===== src/rtl/uart_tx_arbiter.sv =====
// Round-robin arbiter sharing one UART transmitter between NUM_REQ byte streams, with packet lock.
// Define UART_ARB_PRIO_EN to give requester 0 strict priority whenever no lock is held.
module uart_tx_arbiter #(
    parameter int unsigned NUM_REQ      = 4,
    parameter int unsigned PAYLOAD_BITS = 8,
    parameter int unsigned GAP_CYCLES   = 0,
    parameter int unsigned LOCK_TIMEOUT = 255
) (
    input  logic                            clk,
    input  logic                            resetn,
    input  logic [NUM_REQ-1:0]              req_valid,
    input  logic [NUM_REQ*PAYLOAD_BITS-1:0] req_data,
    input  logic [NUM_REQ-1:0]              req_last,
    output logic [NUM_REQ-1:0]              req_ready,
    output logic                            tx_en,
    output logic [PAYLOAD_BITS-1:0]         tx_data,
    input  logic                            tx_busy,
    output logic [$clog2(NUM_REQ)-1:0]      grant_id,
    output logic                            locked
);

    localparam int unsigned IW = $clog2(NUM_REQ);
    localparam int unsigned GW = (GAP_CYCLES > 1) ? $clog2(GAP_CYCLES) : 1;
    localparam int unsigned TW = (LOCK_TIMEOUT > 1) ? $clog2(LOCK_TIMEOUT) : 1;

    typedef enum logic [1:0] {ARB, LAUNCH, DRAIN, GAP} state_e;

    state_e                  state_q, state_d;
    logic [IW-1:0]           rr_ptr_q, rr_ptr_d;
    logic [IW-1:0]           grant_id_q, grant_id_d;
    logic                    locked_q, locked_d;
    logic                    tx_en_q, tx_en_d;
    logic [PAYLOAD_BITS-1:0] tx_data_q, tx_data_d;
    logic [GW-1:0]           gap_cnt_q, gap_cnt_d;
    logic [TW-1:0]           to_cnt_q, to_cnt_d;

    logic [NUM_REQ-1:0]      eligible;
    logic [IW-1:0]           win_idx;
    logic                    win_found;
    logic                    xfer;
    logic                    lock_count;
    logic                    lock_expire;

    // Winner search starts just after the last grantee, so a finished owner drops to lowest priority.
    always_comb begin
        logic [IW-1:0] idx;
        idx       = '0;
        eligible  = locked_q ? (req_valid & (NUM_REQ'(1) << grant_id_q)) : req_valid;
        win_found = 1'b0;
        win_idx   = '0;
        for (int unsigned k = 1; k <= NUM_REQ; k++) begin
            idx = IW'((32'(rr_ptr_q) + k) % NUM_REQ);
            if (!win_found && eligible[idx]) begin
                win_found = 1'b1;
                win_idx   = idx;
            end
        end
`ifdef UART_ARB_PRIO_EN
        if (!locked_q && req_valid[0]) begin
            win_found = 1'b1;
            win_idx   = '0;
        end
`endif
    end

    assign xfer        = resetn && (state_q == ARB) && !tx_busy && win_found;
    assign lock_count  = (LOCK_TIMEOUT != 0) && (state_q == ARB) && locked_q && !req_valid[grant_id_q];
    assign lock_expire = lock_count && (to_cnt_q == TW'(LOCK_TIMEOUT - 1));

    always_ff @(posedge clk) begin
        if (!resetn) begin
            state_q <= ARB;
        end else begin
            state_q <= state_d;
        end
    end

    always_comb begin
        state_d = state_q;
        case (state_q)
            ARB:     if (xfer) state_d = LAUNCH;
            LAUNCH:  state_d = DRAIN;
            DRAIN:   if (!tx_busy) state_d = (GAP_CYCLES > 0) ? GAP : ARB;
            GAP:     if (gap_cnt_q == GW'(GAP_CYCLES - 1)) state_d = ARB;
            default: state_d = ARB;
        endcase
    end

    always_comb begin
        req_ready = '0;
        if (xfer) req_ready[win_idx] = 1'b1;
    end

    always_comb begin
        tx_en_d    = xfer;
        tx_data_d  = tx_data_q;
        grant_id_d = grant_id_q;
        rr_ptr_d   = rr_ptr_q;
        locked_d   = locked_q;
        to_cnt_d   = to_cnt_q;
        gap_cnt_d  = (state_q == GAP && state_d == GAP) ? gap_cnt_q + 1'b1 : '0;
        if (xfer) begin
            tx_data_d  = req_data[32'(win_idx)*PAYLOAD_BITS +: PAYLOAD_BITS];
            grant_id_d = win_idx;
            rr_ptr_d   = win_idx;
            locked_d   = !req_last[win_idx];
            to_cnt_d   = '0;
        end else if (lock_expire) begin
            locked_d = 1'b0;
            to_cnt_d = '0;
        end else if (lock_count) begin
            to_cnt_d = to_cnt_q + 1'b1;
        end
    end

    always_ff @(posedge clk) begin
        if (!resetn) begin
            tx_en_q    <= 1'b0;
            tx_data_q  <= '0;
            grant_id_q <= '0;
            rr_ptr_q   <= IW'(NUM_REQ - 1);
            locked_q   <= 1'b0;
            gap_cnt_q  <= '0;
            to_cnt_q   <= '0;
        end else begin
            tx_en_q    <= tx_en_d;
            tx_data_q  <= tx_data_d;
            grant_id_q <= grant_id_d;
            rr_ptr_q   <= rr_ptr_d;
            locked_q   <= locked_d;
            gap_cnt_q  <= gap_cnt_d;
            to_cnt_q   <= to_cnt_d;
        end
    end

    assign tx_en    = tx_en_q;
    assign tx_data  = tx_data_q;
    assign grant_id = grant_id_q;
    assign locked   = locked_q;

endmodule


===== config.mk =====
export PLATFORM = asap7
export DESIGN_NAME = uart_tx_arbiter
export DESIGN_NICKNAME = d
export VERILOG_FILES = /design/src/rtl/uart_tx_arbiter.sv
export SDC_FILE = /design/constraint.sdc
export NUM_CORES = 1
export LEC_CHECK = 0
export BUFFER_PORTS_ARGS = -buffer_cell BUFx2_ASAP7_75t_R
export CORE_ASPECT_RATIO = 1.5
export CORE_MARGIN = 3
export CORE_UTILIZATION = 57
export CORNER = WC
export DETAILED_ROUTE_END_ITERATION = 6
export MAX_ROUTING_LAYER = M5
export PLACE_DENSITY = 0.87
export SLEW_MARGIN = 40
export SYNTH_ARGS = -nofsm -noshare
export SYNTH_HDL_FRONTEND = slang
export SYNTH_SLANG_ARGS = --single-unit

===== constraint.sdc =====
# times in ps, capacitances in fF
create_clock -name clk -period 810 [get_ports clk]
set_input_delay 0 -clock clk [delete_from_list [all_inputs] [get_ports clk]]
set_output_delay 0 -clock clk [all_outputs]
set_load 5 [all_outputs]

==> flow_summary.yaml, run 1 <==
finish:
  syn_to_final_growth_pct: 31.6
  regArea_um2: 7.29
  final_nets: 340
  multiInputGateArea_um2: 15.9
  fillCellCount: 199
  drive_above_1_share: 0.517
  antenna_cells: 0
die:
  ioPinCount: 59
  core_region_area_um2: 42.3
  dieHeight_um: 14.2
  row_count: 29
  initial_core_util: 0.600
  dieWidth_um: 11.4
  dieArea_um2: 162
synthesis:
  synth_fp_nets: 252
  synthCells: 209
  async_flop_share: 0
  synth_top_cells_by_area: "DFFHQNx1 (29%), AND3x1 (9.6%), AO21x1 (9.6%)"
  yosysSeqAreaShare: 0.287
  ys_warn_count: 1
  synth_top_area_share: 0.287
  ys.flop_type: "DFFHQNx1"
  mappedNetlistArea_um2: 25.4
  synth.avg_cell_area_um2: 0.121
  ys_top_cells_by_count: "AND3x1 (28), AO21x1 (28), AND2x2 (26), DFFHQNx1 (25), INVx1 (17)"
  synth_seq_cells: 25
  ys_types: 32
  yosys.area.top_type: "DFFHQNx1"
flow_run:
  drv_cap: 0
worst_setup_path:
  worstPathMaxFanout: 11
  ff2ff_path_depth: 12
  path_class: "flip-flop to flip-flop"
  regToRegSetupSlack_ps: 103
  crit_required_ps: 893
  r2r_end: "tx_data[0]"
  endpoint_kind: "flip-flop"
  arrival_ps: 789
  reg2reg_from: "rr_ptr_q[0]"
  start_kind: "flip-flop"
placement:
  dpl.hpwl_um: 546
  io_buffers: 58
  place_congestion: 0.538
global_route:
  grt_pass1_wl_um: 1080
  track_usage: 0.0651
  grt_max_degree: 20
  gr-total-overflow: 0
  grt_pass1_vias: 2189
power_and_ir_drop:
  p_switching_mw: 0.0819
  seq_power_share: 0.240
  p_leak_nw: 416
  ir_drop_mv: 3.60
  power_density_nw_per_um2: 5990
  p_int_mw: 0.118
  swShare: 0.409
  power_frac_comb: 0.650
  finalPower_mw: 0.200
  clkPwrFrac: 0.110
sta:
  fin_hold_ws_ps: 8.47
  skew_ps: 7.26
  period_share: 0.873
  worst_slew_pin_slew_ps: 161
  period_minus_slack_ps: 707
  drv_slew: 0
  max_freq_mhz: 1410
  finalHoldViolCount: 0
  setup_tns_ps: 0
  rsz0062_at_grt: "false"
  slew_headroom: 0.497
  setup_viol: 0
clock_tree:
  cts_tree: "done"
  worstSkewPairLatency_ps: 78
  cts_buffer_depth: 2
  htreeDepth: 1
  cts.clk_slew.worst_paths_ps: 69
  cts.root.buffer_cell: "BUFx2"
  ctsResizeCount: 0
  cts.sinks: 25
  cts_buffers: 3
routing:
  route.m4.wl_um: 105
  wl_m3_um: 369
  route.detailed.drc: 0
  vias: 2354
  drt_first_iter_violations: 47
  drtAntennaViolNets: 0
  wl_per_cell_um: 2.03
  finalWirelength_um: 719
  first_pass_iters: 3
  drt-vias-per-instance: 6.65
  wl_m2_um: 193
outcome:
  status: "finished clean"
hold_path:
  worstHoldStart: "tx_busy"
  min_to: "state_q[0]"
  hold_class: "input port to flip-flop"
  whs_path_depth: 5
==> metrics by stage <==
stage,utilization,setup WS [ps],area (µm²),instances
finish,0.790,103,33.4,354
global route,0.790,85.0,33.4,354
CTS,0.782,53.5,33.1,350
detailed placement,0.711,112,30.1,314
global placement,0.711,115,30.1,314
floorplan,-,244,25.4,209
==> logic make-up (layout without fill, tap and decap cells) <==
family | count (synthesis) | in the layout | share of synthesized area
flip-flops | 25 | 25 | 0.287
buffers and inverters | 32 | 119 | 0.0873
AND/OR/NAND/NOR | 83 | 83 | 0.303
AO/OA/AOI/OAI | 67 | 67 | 0.310
XOR/XNOR | 2 | 2 | 0.0126
==> power by group through the flow <==
stage	registers, mW	clock network, mW	logic (mW)
finish	0.0480	0.0220	0.130
global route	0.0485	0.0228	0.136
CTS	0.0478	0.0220	0.124
detailed placement	0.0492	0	0.112
global placement	0.0491	0	0.111
floorplan	0.0453	0	0.109
==> per-layer routing <==
metal	track usage	vias to the layer above	share of wire
M7	-	-	0
M6	-	0	0
M5	0.0244	0	0.068
M4	0.0328	37	0.15
M3	0.109	149	0.51
M2	0.0780	1226	0.27
M1	-	942	-
==> cells in the final DEF, fill, tap and decap left out, drive strengths merged <==
cell type | netlist | layout
AO32 | 4 | 4
INV | 21 | 21
OA21 | 8 | 8
DFFHQN | 25 | 25
XOR2 | 2 | 2
NOR2 | 2 | 2
OR3 | 3 | 3
OA31 | 2 | 2
OR2 | 3 | 3
OA211 | 3 | 3
AND3 | 28 | 28
NAND2 | 8 | 8
AO222 | 4 | 4
BUF | 11 | 98
AOI21 | 2 | 2
OAI21 | 4 | 4
AOI22 | 1 | 1
OR5 | 3 | 3
AOI221 | 3 | 3
OR4 | 4 | 4
AND2 | 27 | 27
AND4 | 3 | 3
AOI211 | 1 | 1
AO221 | 7 | 7
AO21 | 28 | 28
AND5 | 2 | 2
==> state kept, by name, indices dropped and copies added, names as in the netlist <==
register,cells
to_cnt_q,8
tx_data,8
grant_id,2
rr_ptr_q,2
state_q,2
gap_cnt_q,1
locked,1
tx_en,1
==> worst max path at each step <==
stage                startpoint  cells after the start           end  slack, ps
global placement    rr_ptr_q[0]                      8    tx_data[6]        115
finish              rr_ptr_q[0]                     12    tx_data[0]        103
global route        rr_ptr_q[0]                      9  req_ready[2]         85
CTS                 rr_ptr_q[0]                      8  req_ready[0]         53
detailed placement  rr_ptr_q[0]                      8    tx_data[6]        112
floorplan           rr_ptr_q[0]                     11    tx_data[4]        244
==> critical path, cell delays in order, from the launching register on <==
cell	delay (ps)
DFFHQNx1	153
INVx2	59
AO21x1	45
AO221x1	57
OA211x2	56
OR4x1	73
BUFx3	46
BUFx3	40
AND3x1	28
AO21x1	33
BUFx2	29
AO222x2	58
BUFx2	31
==> layout make-up <==
class,count,area share
inverters,21,0.0292
well taps,58,0.0506
clock buffers,4,0.0196
flip-flops and latches,25,0.218
repair buffers,94,0.207
multi-input cells,152,0.475
==> timing repair <==
| item | 4_1_cts | 5_1_grt |
|---|---|---|
| hold endpoints to repair | 15 | 0 |
| hold buffers | 32 | 0 |
| setup buffers | 0 | 0 |
(Power assumes the default switching activity.)
==> run 2: changes to the inputs <==
--- a/config.mk
+++ b/config.mk
@@ -8,11 +8,13 @@
 export BUFFER_PORTS_ARGS = -buffer_cell BUFx2_ASAP7_75t_R
 export CORE_ASPECT_RATIO = 1.5
 export CORE_MARGIN = 3
-export CORE_UTILIZATION = 57
+export CORE_UTILIZATION = 58
 export CORNER = WC
+export CTS_BUF_LIST = BUFx8_ASAP7_75t_R
 export DETAILED_ROUTE_END_ITERATION = 6
 export MAX_ROUTING_LAYER = M5
-export PLACE_DENSITY = 0.87
+export PLACE_DENSITY = 0.88
+export SKIP_CTS_REPAIR_TIMING = 1
 export SLEW_MARGIN = 40
 export SYNTH_ARGS = -nofsm -noshare
 export SYNTH_HDL_FRONTEND = slang
==> run 2 against run 1 <==
Net effect: non-clock buffer count is 26 lower; clock skew fell by 4.5 ps; cell area decreased by 5.8%; routed wire length decreased by 8.1%; power is 6.9% lower; hold slack worse by 5.5 ps; combinational power fell by 8%; clock-buffer cell count is 1 lower; critical endpoint is now req_ready[0]; flip-flop and latch count is the same; clock power shrank 9.5%; largest cell class unchanged; largest power group unchanged; setup slack improved by 21 ps.
==> flow_summary.yaml, run 2 (same netlist as run 1, synthesis figures left out) <==
outcome:
  status: "finished clean"
sta:
  finalHoldViolCount: 0
  period_share: 0.846
  layout_setup_ws_ps: 124
  max_freq_mhz: 1460
  rsz0062_at_grt: "false"
  period_minus_slack_ps: 686
  setup_viol: 0
  slew_headroom: 0.504
  skew_ps: 2.73
  setup_tns_ps: 0
  drv_slew: 0
  worst_slew_pin_slew_ps: 159
clock_tree:
  cts.root.buffer_cell: "BUFx8"
  htreeDepth: 1
  cts.clk_slew.worst_paths_ps: 27
  cts_tree: "done"
  cts.sinks: 25
  worstSkewPairLatency_ps: 66
  cts_buffers: 3
  cts_buffer_depth: 2
worst_setup_path:
  path_class: "flip-flop to output pin"
  worstPathMaxFanout: 19
  cp_num_buf_inv: 2
  start_kind: "flip-flop"
  cp_slowest_cell: "DFFHQNx1"
  path_depth: 8
  max_stage_delay_ps: 140
  endpoint_kind: "output pin"
  ff2ff_path_depth: 10
  crit_chain: "INVx2 > AO21x1 > AO221x1 > OA211x2 > OR4x1 > NAND2x2 > AND2x2 > BUFx2"
  crit_required_ps: 810
  arrival_ps: 686
  cp_top_family: "simple AND/OR/NAND/NOR gates"
finish:
  fillCellCount: 206
  final_common_cell: "BUFx2"
  final_cell_mix: "BUFx2 (64), AO21x1 (28), AND3x1 (28)"
  drive_above_1_share: 0.470
  antenna_cells: 0
  regArea_um2: 7.29
  multiInputGateArea_um2: 15.9
  syn_to_final_growth_pct: 24.0
  fin_cells: 328
  final_nets: 314
global_route:
  grt_max_degree: 20
  track_usage: 0.0614
  grt_pass1_wl_um: 994
  grt_pass1_vias: 2018
  gr-total-overflow: 0
routing:
  route.detailed.drc: 0
  first_pass_iters: 3
  vias: 2235
  drt-vias-per-instance: 6.81
  wl_per_cell_um: 2.02
  drt_first_iter_violations: 68
  drtAntennaViolNets: 0
  finalWirelength_um: 661
placement:
  place_ws_ps: 108
  place_congestion: 0.525
  post-place-cells: 314
  dpl.hpwl_um: 545
  io_buffers: 58
die:
  dieWidth_um: 11.4
  row_count: 29
  core_region_area_um2: 41.9
  ioPinCount: 59
  initial_core_util: 0.606
  dieArea_um2: 161
  dieHeight_um: 14.1
flow_run:
  drv_cap: 0
power_and_ir_drop:
  ir_drop_mv: 2.56
  power_density_nw_per_um2: 5930
  p_leak_nw: 383
hold_path:
  whs_path_depth: 3
  hold_class: "input port to flip-flop"
## run 2: cell count changes in the layout (fill, tap and decap cells not counted)
cell / change
INVx4: +1
BUFx8: +3
BUFx2: -29
BUFx24: -1
## run 2: area by class of cell
class                           count  share of cell area
Multi-Input combinational cell    152               0.505
Sequential cell                    25               0.232
Timing Repair Buffer               68               0.159
Tap cell                           58              0.0538
Inverter                           21              0.0310
Clock buffer                        3              0.0167
Clock inverter                      1             0.00278
## run 2: path summary, 6_finish.rpt
kind                     from      endpoint  slack, ps
setup reg to reg  rr_ptr_q[0]    tx_data[1]        139
hold reg to reg     gap_cnt_q     gap_cnt_q         91
hold / removal    req_data[1]    tx_data[1]          3
setup / recovery  rr_ptr_q[0]  req_ready[0]        124
## run 2: worst reg2reg max path: stages (launching register included)
cell      delay [ps]
DFFHQNx1         140
INVx2             60
AO21x1            47
AO221x1           57
OA211x2           56
OR4x1             91
BUFx3             53
BUFx3             39
AND3x1            29
AO21x1            33
AO222x2           62
## run 2: metrics by stage
| stage | hold slack (ps) | cell area (µm²) | utilization | total power [mW] |
|---|---|---|---|---|
| 2_1_floorplan | 27.7 | 25.4 | - | 0.154 |
| 3_3_place_gp | 52.6 | 30.1 | 0.718 | 0.160 |
| 3_5_place_dp | 52.8 | 30.1 | 0.718 | 0.161 |
| 4_1_cts | -21.7 | 30.7 | 0.733 | 0.180 |
| 5_1_grt | 2.57 | 31.5 | 0.752 | 0.193 |
| 6_report | 2.99 | 31.5 | 0.752 | 0.186 |
## run 2: metal layers
metal  track usage  routed length, µm  part of all wire  vias up
M7               -                  0                 0        -
M6               -                  0                 0        0
M5          0.0236                 52             0.079        0
M4          0.0348                111              0.17       39
M3          0.0947                312              0.47      166
M2          0.0786                185              0.28     1140
M1               -                  -                 -      890
## run 2: where the power goes
group / total [mW] / internal (mW) / leakage, nW / switching, mW
Clock: 0.0199 / 0.0104 / 11.3 / 0.00951
Sequential: 0.0480 / 0.0414 / 66.9 / 0.00647
Combinational: 0.119 / 0.0556 / 305 / 0.0626
Total: 0.186 / 0.107 / 383 / 0.0786
==> run 3: changes to the inputs <==
--- a/config.mk
+++ b/config.mk
@@ -8,12 +8,12 @@
 export BUFFER_PORTS_ARGS = -buffer_cell BUFx2_ASAP7_75t_R
 export CORE_ASPECT_RATIO = 1.5
 export CORE_MARGIN = 3
-export CORE_UTILIZATION = 58
+export CORE_UTILIZATION = 54
 export CORNER = WC
 export CTS_BUF_LIST = BUFx8_ASAP7_75t_R
 export DETAILED_ROUTE_END_ITERATION = 6
 export MAX_ROUTING_LAYER = M5
-export PLACE_DENSITY = 0.88
+export PLACE_DENSITY = 0.83
 export SKIP_CTS_REPAIR_TIMING = 1
 export SLEW_MARGIN = 40
 export SYNTH_ARGS = -nofsm -noshare
==> constraint.sdc (replaced) <==
# times in ps, capacitances in fF
create_clock -name clk -period 664 [get_ports clk]
set_input_delay 0 -clock clk [delete_from_list [all_inputs] [get_ports clk]]
set_output_delay 0 -clock clk [all_outputs]
set_load 5 [all_outputs]
==> run 3 against run 2 <==
Net effect: setup slack worse by 100 ps; first-iteration DRC count up 21%; final cell count up 1.2%; routed wire length up 1.8%; highest routed layer unchanged; global-route usage about the same; die area up 3.9%; critical path type unchanged; non-clock buffer count up 2.
==> flow_summary.yaml, run 3 (same netlist as run 1, synthesis figures left out) <==
outcome:
  status: "finished clean"
finish:
  final_nets: 316
  final_cell_mix: "BUFx2 (69), AO21x1 (28), AND3x1 (28)"
  antenna_cells: 0
  regArea_um2: 7.33
  drive_above_1_share: 0.489
  final_common_cell: "BUFx2"
  fin_area_um2: 31.7
  syn_to_final_growth_pct: 24.9
  fillCellCount: 253
  multiInputGateArea_um2: 15.9
clock_tree:
  cts_buffers: 3
  cts.sinks: 25
  cts.clk_slew.worst_paths_ps: 28
  htreeDepth: 1
  worstSkewPairLatency_ps: 67
  cts_tree: "done"
  cts_buffer_depth: 2
  cts.root.buffer_cell: "BUFx8"
worst_setup_path:
  arrival_ps: 641
  start_kind: "flip-flop"
  worstPathMaxFanout: 10
  reg2reg_from: "rr_ptr_q[0]"
  regToRegSetupSlack_ps: 71
  crit_start: "rr_ptr_q[0]"
  endpoint_kind: "output pin"
  path_class: "flip-flop to output pin"
  crit_required_ps: 664
sta:
  skew_ps: 3.89
  finalHoldViolCount: 0
  drv_slew: 0
  worst_slew_pin_slew_ps: 159
  max_freq_mhz: 1560
  slew_headroom: 0.503
  layout_setup_ws_ps: 23.1
  period_share: 0.965
  period_minus_slack_ps: 641
  setup_viol: 0
  rsz0062_at_grt: "false"
  setup_tns_ps: 0
global_route:
  grt_pass1_wl_um: 1020
  grt_max_degree: 20
  grt_pass1_vias: 2168
  track_usage: 0.0611
  gr-total-overflow: 0
routing:
  wl_m2_um: 191
  route.detailed.drc: 0
  vias: 2213
  wl_per_cell_um: 2.03
  first_pass_iters: 4
  drt-vias-per-instance: 6.67
  finalWirelength_um: 673
  route.m4.wl_um: 87
  wl_m3_um: 327
  drt_first_iter_violations: 82
  drtAntennaViolNets: 0
placement:
  dpl.hpwl_um: 565
  dpl_cell_area_um2: 30.3
  place_ws_ps: 18.8
  place_congestion: 0.528
  io_buffers: 58
power_and_ir_drop:
  ir_drop_mv: 3.26
  power_density_nw_per_um2: 7160
  p_leak_nw: 386
  finalPower_mw: 0.227
flow_run:
  drv_cap: 0
die:
  initial_core_util: 0.563
  ioPinCount: 59
  core_region_area_um2: 45.1
  dieArea_um2: 167
  dieWidth_um: 11.6
  row_count: 30
  dieHeight_um: 14.4
hold_path:
  hold_class: "input port to flip-flop"
  worstHoldStart: "req_last[2]"
==> run 3: stage by stage <==
| step | hold WS (ps) | instances | utilization |
|---|---|---|---|
| final | 0.155 | 332 | 0.704 |
| after global routing | 1.41 | 332 | 0.704 |
| after CTS | -19.1 | 323 | 0.687 |
| after detailed placement | 54.8 | 319 | 0.673 |
| after global placement | 54.1 | 319 | 0.673 |
| after floorplan | 27.7 | 209 | - |
==> run 3: worst paths after layout <==
kind              depth (start not counted)            to
hold / removal                            4        locked
hold reg to reg                           1     gap_cnt_q
setup reg to reg                          9        locked
setup / recovery                          9  req_ready[1]
==> run 3: critical path, cell delays in order (launching register included) <==
cell and delay [ps]:
DFFHQNx2 121, INVx3 39, AO21x1 39, AOI221x1 38
OA211x2 81, OR4x2 81, BUFx2 50, AND2x2 46
AND2x2 35, BUFx2 41
==> run 3: layer usage <==
layer / up-vias / track usage / share of wire
M1: 894 / - / -
M2: 1127 / 0.0742 / 0.28
M3: 145 / 0.0977 / 0.49
M4: 47 / 0.0282 / 0.13
M5: 0 / 0.0302 / 0.098
M6: 0 / - / 0
M7: - / - / 0
==> run 3: report_power, final <==
group	switching, mW	internal, mW	total (mW)
Combinational	0.0778	0.0668	0.145
Clock	0.0116	0.0127	0.0243
Sequential	0.00655	0.0509	0.0575
==> run 3: final cells by class <==
class                   count  area share
multi-input cells         152       0.501
flip-flops and latches     25       0.231
repair buffers             70       0.161
well taps                  60      0.0552
inverters                  21      0.0313
clock buffers               3      0.0166
clock inverters             1     0.00276
